**config.mk**
```make
export PLATFORM = ihp-sg13g2
export DESIGN_NAME = tsu_counter
export DESIGN_NICKNAME = d
export VERILOG_FILES = /design/src/rtl/tsu_counter.sv
export SDC_FILE = /design/constraint.sdc
export NUM_CORES = 1
export LEC_CHECK = 0
export ABC_AREA = 1
export BUFFER_PORTS_ARGS = -buffer_cell sg13g2_buf_2
export CAP_MARGIN = 20
export CORE_MARGIN = 24
export CORE_UTILIZATION = 53
export DETAILED_ROUTE_END_ITERATION = 12
export PLACE_DENSITY_LB_ADDON = 0.1
export SYNTH_ARGS = -nofsm -noshare
export SYNTH_HDL_FRONTEND = slang
export SYNTH_SLANG_ARGS = --single-unit
```
**constraint.sdc**
```tcl
create_clock -name clk -period 2.03 [get_ports clk]
set_input_delay 0.3045 -clock clk [delete_from_list [all_inputs] [get_ports clk]]
set_output_delay 0.3045 -clock clk [all_outputs]
set_load 0.01 [all_outputs]
```
**src/rtl/tsu_counter.sv**
```systemverilog
// Enable/clear counter; a LO-word read snapshots the upper bits
// into a shadow so a following HI read is coherent.
module tsu_counter #(
    parameter int CNT_W = 64
) (
    input  logic             clk,
    input  logic             reset,
    input  logic             en,
    input  logic             clr,
    input  logic             snap,
    output logic [CNT_W-1:0] count,
    output logic [CNT_W-33:0] shadow
);

    always_ff @(posedge clk or negedge reset) begin
        if (!reset) begin
            count  <= '0;
            shadow <= '0;
        end else if (clr) begin
            count  <= '0;
            shadow <= '0;
        end else begin
            if (en)
                count <= count + CNT_W'(1);
            if (snap)
                shadow <= count[CNT_W-1:32];
        end
    end

endmodule

```
==> results of run 1 <==
[final timing paths]
path	startpoint	endpoint	slack (ns)	cells past startpoint
setup reg to reg	count[21]	count[63]	0.14	14
max in group asynchronous	reset	shadow[15]	1.23	4
hold reg to reg	shadow[15]	shadow[15]	0.29	2
hold / removal	clr	count[26]	0.17	2
setup / recovery	count[21]	count[63]	0.14	14
min in group asynchronous	reset	count[18]	0.35	2
[critical path, delay by kind of cell (launching register included)]
kind,cells,cell delay (ns)
buffers and inverters,1,0.10
flip-flops,1,0.21
AND/OR/NAND/NOR,13,1.46
[per-layer routing]
metal   track usage  up-vias  share of wire
Metal1            -     2031              -
Metal2        0.191     1709           0.51
Metal3        0.126       99           0.46
Metal4     0.000925        2          0.029
Metal5            0        -        0.00018
[cells in the mapped netlist (all sizes together)]
library cell / n
buf: 14
a21oi: 25
o21ai: 49
nand2: 78
and3: 2
nand3: 12
nor3: 55
a22oi: 1
inv: 73
a221oi: 2
nand2b: 4
nor4: 3
nor2: 67
nor2b: 11
and2: 5
dfrbpq: 96
nand4: 7
a21o: 1
[cell usage in the layout, fill, tap and decap left out, types with 9 or more instances in the layout]
| cell | n |
|---|---|
| a21oi_1 | 25 |
| buf_1 | 49 |
| buf_2 | 104 |
| buf_8 | 16 |
| dfrbpq_1 | 94 |
| inv_1 | 68 |
| nand2_1 | 69 |
| nand2_2 | 9 |
| nand3_1 | 12 |
| nor2_1 | 60 |
| nor3_1 | 48 |
| o21ai_1 | 49 |
[area by class of cell]
type | count | area, um2 | share of cell area
timing repair buffer | 153 | 1300 | 0.135
inverter | 73 | 417 | 0.0433
clock buffer | 17 | 392 | 0.0406
multi-input combinational | 322 | 2830 | 0.293
sequential | 96 | 4710 | 0.488
[power by group]
group / internal [uW] / switching, uW
registers: 2560 / 1.91
logic: 19.0 / 68.3
clock network: 594 / 440
total: 3170 / 511
[sequential cells by signal, indices dropped and copies added, names as in the netlist]
| register | count |
|---|---|
| shadow | 32 |
| count | 64 |
[per-stage QoR]
step                      cells  setup TNS [ns]  instance area, um2  worst slack [ns]  total power, uW
after floorplan             505               0                8050             0.313             2620
after global placement      629               0                9120             0.153             2670
after detailed placement    629               0                9120             0.106             2670
after CTS                   646               0                9510            0.0954             3700
after global routing        661         -0.0197                9650           -0.0104             3780
final                       661               0                9650             0.139             3680
[cells by family after synthesis]
group,count (synthesis),synth area share
AO/OA/AOI/OAI,78,0.0899
buffers and inverters,87,0.0665
flip-flops,96,0.584
AND/OR/NAND/NOR,244,0.259
[what timing repair did]
action / in CTS / in global routing
setup buffers: 0 / 15
hold buffers: 0 / 0
setup endpoints to repair: 0 / 15
gates resized for setup: 0 / 8
==> flow_summary.yaml, run 1 <==
setup_path:
  path_cells: "nand2_1 > nor3_1 > nand2_1 > nor3_2 > nand4_1 > nor3_2 > buf_1 > nand2_1 > nor2_2 > nand2_2 > nor3_2 > nand3_1 > nand2_1 > nor2_1"
  cp-start-kind: "flop"
  worstSetupEndpointType: "flop"
  crit_top_cell: "nand2_1"
  path_class: "flop to flop"
  cp_max_fo: 4
  critPathSlowestCell: "dfrbpq_1"
  max_stage_delay_ns: 0.21
  crit_arrival_ns: 2.11
  crit_required_ns: 2.25
placed_design:
  gp_congestion: 0.497
  portBuffers: 100
  dp_hpwl_um: 13200
sta:
  finalCritPeriodShare: 0.931
  max_slew.worst_pin.slew_ns: 0.397
  final.min_clock_period_ns: 1.89
  relSlewSlack: 0.842
  setup_viol: 0
  max_freq_mhz: 529
  fin_skew_ns: 0.00310
  hold_viol_final: 0
  slew_viol_final: 0
  holdWs_ns: 0.165
  drv_fanout: 1
synthesis:
  synth_area_leaders: "dfrbpq_1 (58%), nand2_1 (6.5%), nor2_1 (5.6%)"
  netlist_area_mm2: 0.00805
  synth_top_area_share: 0.584
  synth_nets: 510
  yosysSeqAreaShare: 0.584
  ys_ff_latch: 96
  synth_top_area_cell: "dfrbpq_1"
  postSynthCellCount: 505
  syn_avg_cell_area_um2: 15.9
  post_synth_num_cell_types: 25
  ys_warn_count: 1
grt:
  grt_pass1_vias: 3943
  grt_use_total: 0.0778
  grt_max_degree: 17
  grt_overflow: 0
  grt_pass1_wl_um: 26100
  grt_antenna_before_repair: 0
die:
  start_util: 0.559
  ioPinCount: 101
  die_h_um: 171
  rows: 31
  die_w_um: 171
  die_area_mm2: 0.0293
  fp.coreArea_mm2: 0.0144
  n_tap_cell: 0
layout:
  final_util: 0.670
  final_nets: 668
  area_growth_pct: 19.8
  diodes: 0
  fillers: 717
  drive_gt1_frac: 0.238
power:
  p_per_area_mw_per_mm2: 382
  ir_drop_v: 0.00564
  p_leak_uw: 0.347
route:
  wire_per_inst_um: 25.3
  vias_per_cell: 5.81
  vias: 3841
  drtPass1Iterations: 4
  antenna_left: 0
  drcViolationCount: 0
  wl_metal4_um: 486
  drt_iter0_drc: 221
  routed-wl-metal3_um: 7700
  totalWireLength_um: 16700
  drt-metal2-wl_um: 8550
clocking:
  clockBufferDepth: 2
  numCtsBuffers: 17
  clock-sinks: 96
  cts_tree: "done"
  htree_levels: 4
  clk_pin_slew_ns: 0.04
  ctsRootBufferMaster: "buf_4"
  clock_latency_ns: 0.33
run_status:
  status: "finished with violations"
  violations: "fanout limit"
run:
  cap_violations: 0
min_path:
  hp-class: "input port to flop"
No activity file was read; power rests on OpenSTA's default activity.
==> run 2, diff against run 1 <==
Settings changed: CORE_UTILIZATION 53 to 40, SLEW_MARGIN set to 5.
==> flow_summary.yaml, run 2 (same netlist as run 1, synthesis figures left out) <==
power:
  power_frac_comb: 0.021
  p_leak_uw: 0.625
  p_per_area_mw_per_mm2: 438
  ir_drop_v: 0.0153
  swShare: 0.143
  p_seq_frac: 0.584
  switchingPower_uw: 631
  internal-power_uw: 3760
  clkPwrFrac: 0.396
route:
  vias: 3808
  vias_per_cell: 5.74
  drtPass1Iterations: 4
  totalWireLength_um: 17800
  drcViolationCount: 0
  drt_iter0_drc: 147
  antenna_left: 0
  wire_per_inst_um: 26.9
die:
  die_area_mm2: 0.0360
  fp.coreArea_mm2: 0.0193
  die_w_um: 190
  start_util: 0.418
  n_tap_cell: 0
  ioPinCount: 101
  die_h_um: 190
  rows: 36
sta:
  max_freq_mhz: 527
  final.min_clock_period_ns: 1.90
  relSlewSlack: 0.855
  fin_skew_ns: 0.0146
  holdWs_ns: 0.202
  finalCritPeriodShare: 0.936
  slew_viol_final: 0
  hold_viol_final: 0
  setup_viol: 0
  max_slew.worst_pin.slew_ns: 0.364
  drv_fanout: 1
  rsz0062_at_grt: "true"
setup_path:
  crit_required_ns: 2.20
  crit_arrival_ns: 2.07
  rr_startpoint: "count[3]"
  r2r_slack_ns: 0.13
  reg2reg_depth: 13
  cp_max_fo: 4
  worstSetupEndpointType: "flop"
  worstReg2RegEnd: "count[55]"
  cp-start-kind: "flop"
  path_class: "flop to flop"
clocking:
  clock_latency_ns: 0.30
  clock-sinks: 96
  htree_levels: 4
  clockBufferDepth: 2
  numCtsBuffers: 17
  clk_pin_slew_ns: 0.03
  cts_tree: "done"
  ctsRootBufferMaster: "buf_8"
min_path:
  holdPathStages: 3
  hold_start: "snap"
  min_to: "shadow[3]"
  hp-class: "input port to flop"
layout:
  layout_common_cells: "buf_2 (106), dfrbpq_1 (89), nand2_1 (69)"
  final_area_mm2: 0.0100
  largest-register: "count"
  reg_top3: "count x64, shadow x32"
  final_common_cell: "buf_2"
  drive_gt1_frac: 0.250
  diodes: 0
  area_growth_pct: 24.7
  final_nets: 670
  largest_reg_flops: 64
grt:
  grt_max_degree: 17
  grt_pass1_wl_um: 27500
  grt_use_total: 0.0679
  grt_pass1_vias: 4001
  grt_antenna_before_repair: 0
  grt_overflow: 0
run:
  cap_violations: 0
placed_design:
  placed_cell_area_mm2: 0.00916
  dp_hpwl_um: 14200
  gp_congestion: 0.520
  portBuffers: 100
run_status:
  status: "finished with violations"
  violations: "fanout limit"
run 2: cell count changes in the layout (fill, tap and decap cells not counted), sizes merged:
| cell | before | now |
|---|---|---|
| buf | 170 | 172 |
run 2: worst max path at each step:
stage | from | end | cells after the start
after floorplan | en | count[22] | 18
after global placement | en | count[22] | 18
after detailed placement | en | count[22] | 18
after CTS | count[7] | count[55] | 13
after global routing | count[0] | count[55] | 13
final | count[3] | count[55] | 13
run 2: per-layer routing:
metal,global-route usage,routed length [um],part of all wire,vias up
Metal1,-,-,-,2028
Metal2,0.165,9370,0.53,1756
Metal3,0.112,8350,0.47,24
Metal4,0,124,0.0069,0
Metal5,0,0,0,-
run 2: timing repair:
| action | CTS | global route |
|---|---|---|
| hold buffers | 0 | 0 |
| resized for setup | 0 | 15 |
| endpoints found under the setup margin | 0 | 10 |
| setup buffers | 0 | 12 |
run 2: per-stage QoR:
stage / power [uW] / std cells / setup WS (ns) / utilization / TNS (ns)
after floorplan: 2620 / 505 / 0.313 / - / 0
after global placement: 2680 / 634 / 0.133 / 0.475 / 0
after detailed placement: 2680 / 634 / 0.0708 / 0.475 / 0
after CTS: 4410 / 651 / 0.189 / 0.514 / 0
after global routing: 4500 / 663 / -0.0638 / 0.521 / -0.160
final: 4400 / 663 / 0.131 / 0.521 / 0
run 2: final cells by class:
type	count	area (um2)
fillers	1129	9230
flip-flops and latches	96	4720
multi-input cells	322	2840
repair buffers	155	1320
clock buffers	17	749
inverters	73	419
run 2: power by group through the flow:
stage	Clock [uW]	Sequential [uW]	Combinational, uW
final	1740	2570	91.6
after detailed placement	0	2590	90.3
after global placement	0	2590	90.1
after global routing	1830	2560	103
after floorplan	0	2590	33.8
after CTS	1760	2560	90.6
run 2: critical path: stages, from the launching register on:
cell and delay (ns):
dfrbpq_1 0.20, nand2_2 0.07, nor2_2 0.06, nand3_1 0.16, nor3_2 0.17, nand4_1 0.22, nor3_2 0.16, nand4_1 0.15
buf_2 0.13, nor3_2 0.17, nand2b_1 0.13, inv_2 0.05, nor2_2 0.03, nor3_2 0.07
==> run 3, diff against run 2 <==
Settings changed: ABC_AREA 1 to not set.
==> flow_summary.yaml, run 3 <==
run_status:
  status: "finished with violations"
  violations: "fanout limit"
layout:
  final_common_cell: "buf_2"
  largest_reg_flops: 64
  layout_common_cells: "buf_2 (102), dfrbpq_1 (96), buf_1 (57)"
  fillers: 1251
  area_growth_pct: 19.5
  final_nets: 642
  final_area_mm2: 0.0104
  drive_gt1_frac: 0.214
  reg_top3: "count x64, shadow x32"
  largest-register: "count"
  diodes: 0
power:
  p_leak_uw: 0.722
  ir_drop_v: 0.00968
  p_per_area_mw_per_mm2: 422
synthesis:
  post_synth_num_cell_types: 30
  synthTopCellsByCount: "dfrbpq_1 (96), nand2_1 (50), a21oi_1 (46), nor2_1 (46), nand2b_1 (32)"
  synth_top_area_cell: "dfrbpq_1"
  netlist_area_mm2: 0.00871
  synth_area_leaders: "dfrbpq_1 (54%), a21oi_1 (4.8%), nand2_1 (4.2%)"
  yosysMostFrequentCell: "dfrbpq_1"
  syn_avg_cell_area_um2: 17.7
  synth_top_area_share: 0.540
  ys_warn_count: 1
  postSynthCellCount: 493
  ys_ff_latch: 96
  synthFlopType: "dfrbpq_1"
  yosysSeqAreaShare: 0.540
  synth_nets: 498
route:
  vias_per_cell: 6.10
  drt_iter0_drc: 172
  wire_per_inst_um: 27.4
  totalWireLength_um: 17400
  drcViolationCount: 0
  vias: 3871
  drtPass1Iterations: 4
  antenna_left: 0
die:
  die_h_um: 196
  rows: 38
  fp.coreArea_mm2: 0.0212
  start_util: 0.412
  die_w_um: 196
  die_area_mm2: 0.0383
  ioPinCount: 101
  n_tap_cell: 0
placed_design:
  portBuffers: 100
  dp_hpwl_um: 13700
  gp_congestion: 0.525
  placed_cell_area_mm2: 0.00967
clocking:
  clock-sinks: 96
  post_cts_resize_count: 0
  postCtsSetupBuffers: 0
  cts_tree: "done"
  holdBufCountCts: 0
  ctsRootBufferMaster: "buf_8"
  numCtsBuffers: 17
  clockBufferDepth: 2
  clk_pin_slew_ns: 0.03
  htree_levels: 4
  clock_latency_ns: 0.30
sta:
  slew_viol_final: 0
  fin_skew_ns: 0.0107
  finalCritPeriodShare: 0.869
  max_slew.worst_pin.slew_ns: 0.403
  setup_tns_ns: 0
  rsz0062_at_grt: "false"
  final.min_clock_period_ns: 1.76
  drv_fanout: 1
  max_freq_mhz: 567
  relSlewSlack: 0.839
  setup_viol: 0
  hold_viol_final: 0
grt:
  grt_pass1_wl_um: 27500
  metal4_usage: 0
  grt_pass1_vias: 4069
  grt_max_degree: 17
  grt_overflow: 0
  grt_antenna_before_repair: 0
  grt_use_total: 0.0619
  gr-usage-metal3: 0.105
  grt_util_metal2: 0.147
  busiest_layer: "Metal2"
setup_path:
  r2r_slack_ns: 0.27
  cp_max_fo: 8
  path_class: "flop to flop"
  crit_arrival_ns: 1.93
  cp-start-kind: "flop"
  worstSetupEndpointType: "flop"
  crit_required_ns: 2.20
run:
  cap_violations: 0
min_path:
  hp-class: "input port to flop"
-- run 3: stage by stage --
| step | power [uW] | worst slack (ns) | instances | hold slack (ns) | utilization |
|---|---|---|---|---|---|
| floorplan | 2640 | 0.595 | 493 | 0.304 | - |
| global placement | 2680 | 0.296 | 618 | 0.292 | 0.457 |
| detailed placement | 2690 | 0.270 | 618 | 0.296 | 0.457 |
| CTS | 4430 | 0.270 | 635 | 0.195 | 0.492 |
| global route | 4510 | 0.0846 | 635 | 0.198 | 0.492 |
| finish | 4400 | 0.265 | 635 | 0.216 | 0.492 |
-- run 3: area by class of cell --
| type | count | area [um2] | area share |
|---|---|---|---|
| Sequential cell | 96 | 4700 | 0.451 |
| Clock buffer | 17 | 749 | 0.0719 |
| Multi-Input combinational cell | 354 | 3580 | 0.343 |
| Timing Repair Buffer | 159 | 1340 | 0.129 |
| Inverter | 9 | 49.0 | 0.00470 |
-- run 3: worst paths after layout --
| kind | from | to | cells after the start |
|---|---|---|---|
| setup / recovery | count[7] | count[30] | 5 |
| hold / removal | en | count[0] | 3 |
| setup reg to reg | count[7] | count[30] | 5 |
| hold reg to reg | shadow[24] | shadow[24] | 2 |
| max in group asynchronous | reset | count[5] | 3 |
| min in group asynchronous | reset | shadow[26] | 1 |
-- run 3: where the power goes --
part	switching (uW)	internal, uW
Clock	555	1180
Sequential	2.81	2560
Combinational	62.8	31.0
Total	621	3770
-- run 3: cells by family (layout without fill, tap and decap cells) --
kind of cell    Yosys count  in the layout  share of synthesized area
simple gates            237            237                      0.256
flops                    96             96                      0.540
compound gates           76             76                     0.0835
buf+inv                  43            185                     0.0500
xor+xnor                 34             34                     0.0566
mux                       7              7                     0.0146
-- run 3: worst max-delay path, cell delays in order, from the launching register on --
cell,delay (ns)
dfrbpq_1,0.26
nand4_1,0.28
nor3_1,0.35
nand4_1,0.45
or3_1,0.23
a21oi_1,0.07
-- run 3: layer usage --
layer / part of all wire / routed length [um] / vias up
Metal2: 0.52 / 9110 / 1765
Metal1: - / - / 2064
Metal4: 0.012 / 212 / 0
Metal3: 0.46 / 8090 / 42
Metal5: 0 / 0 / -
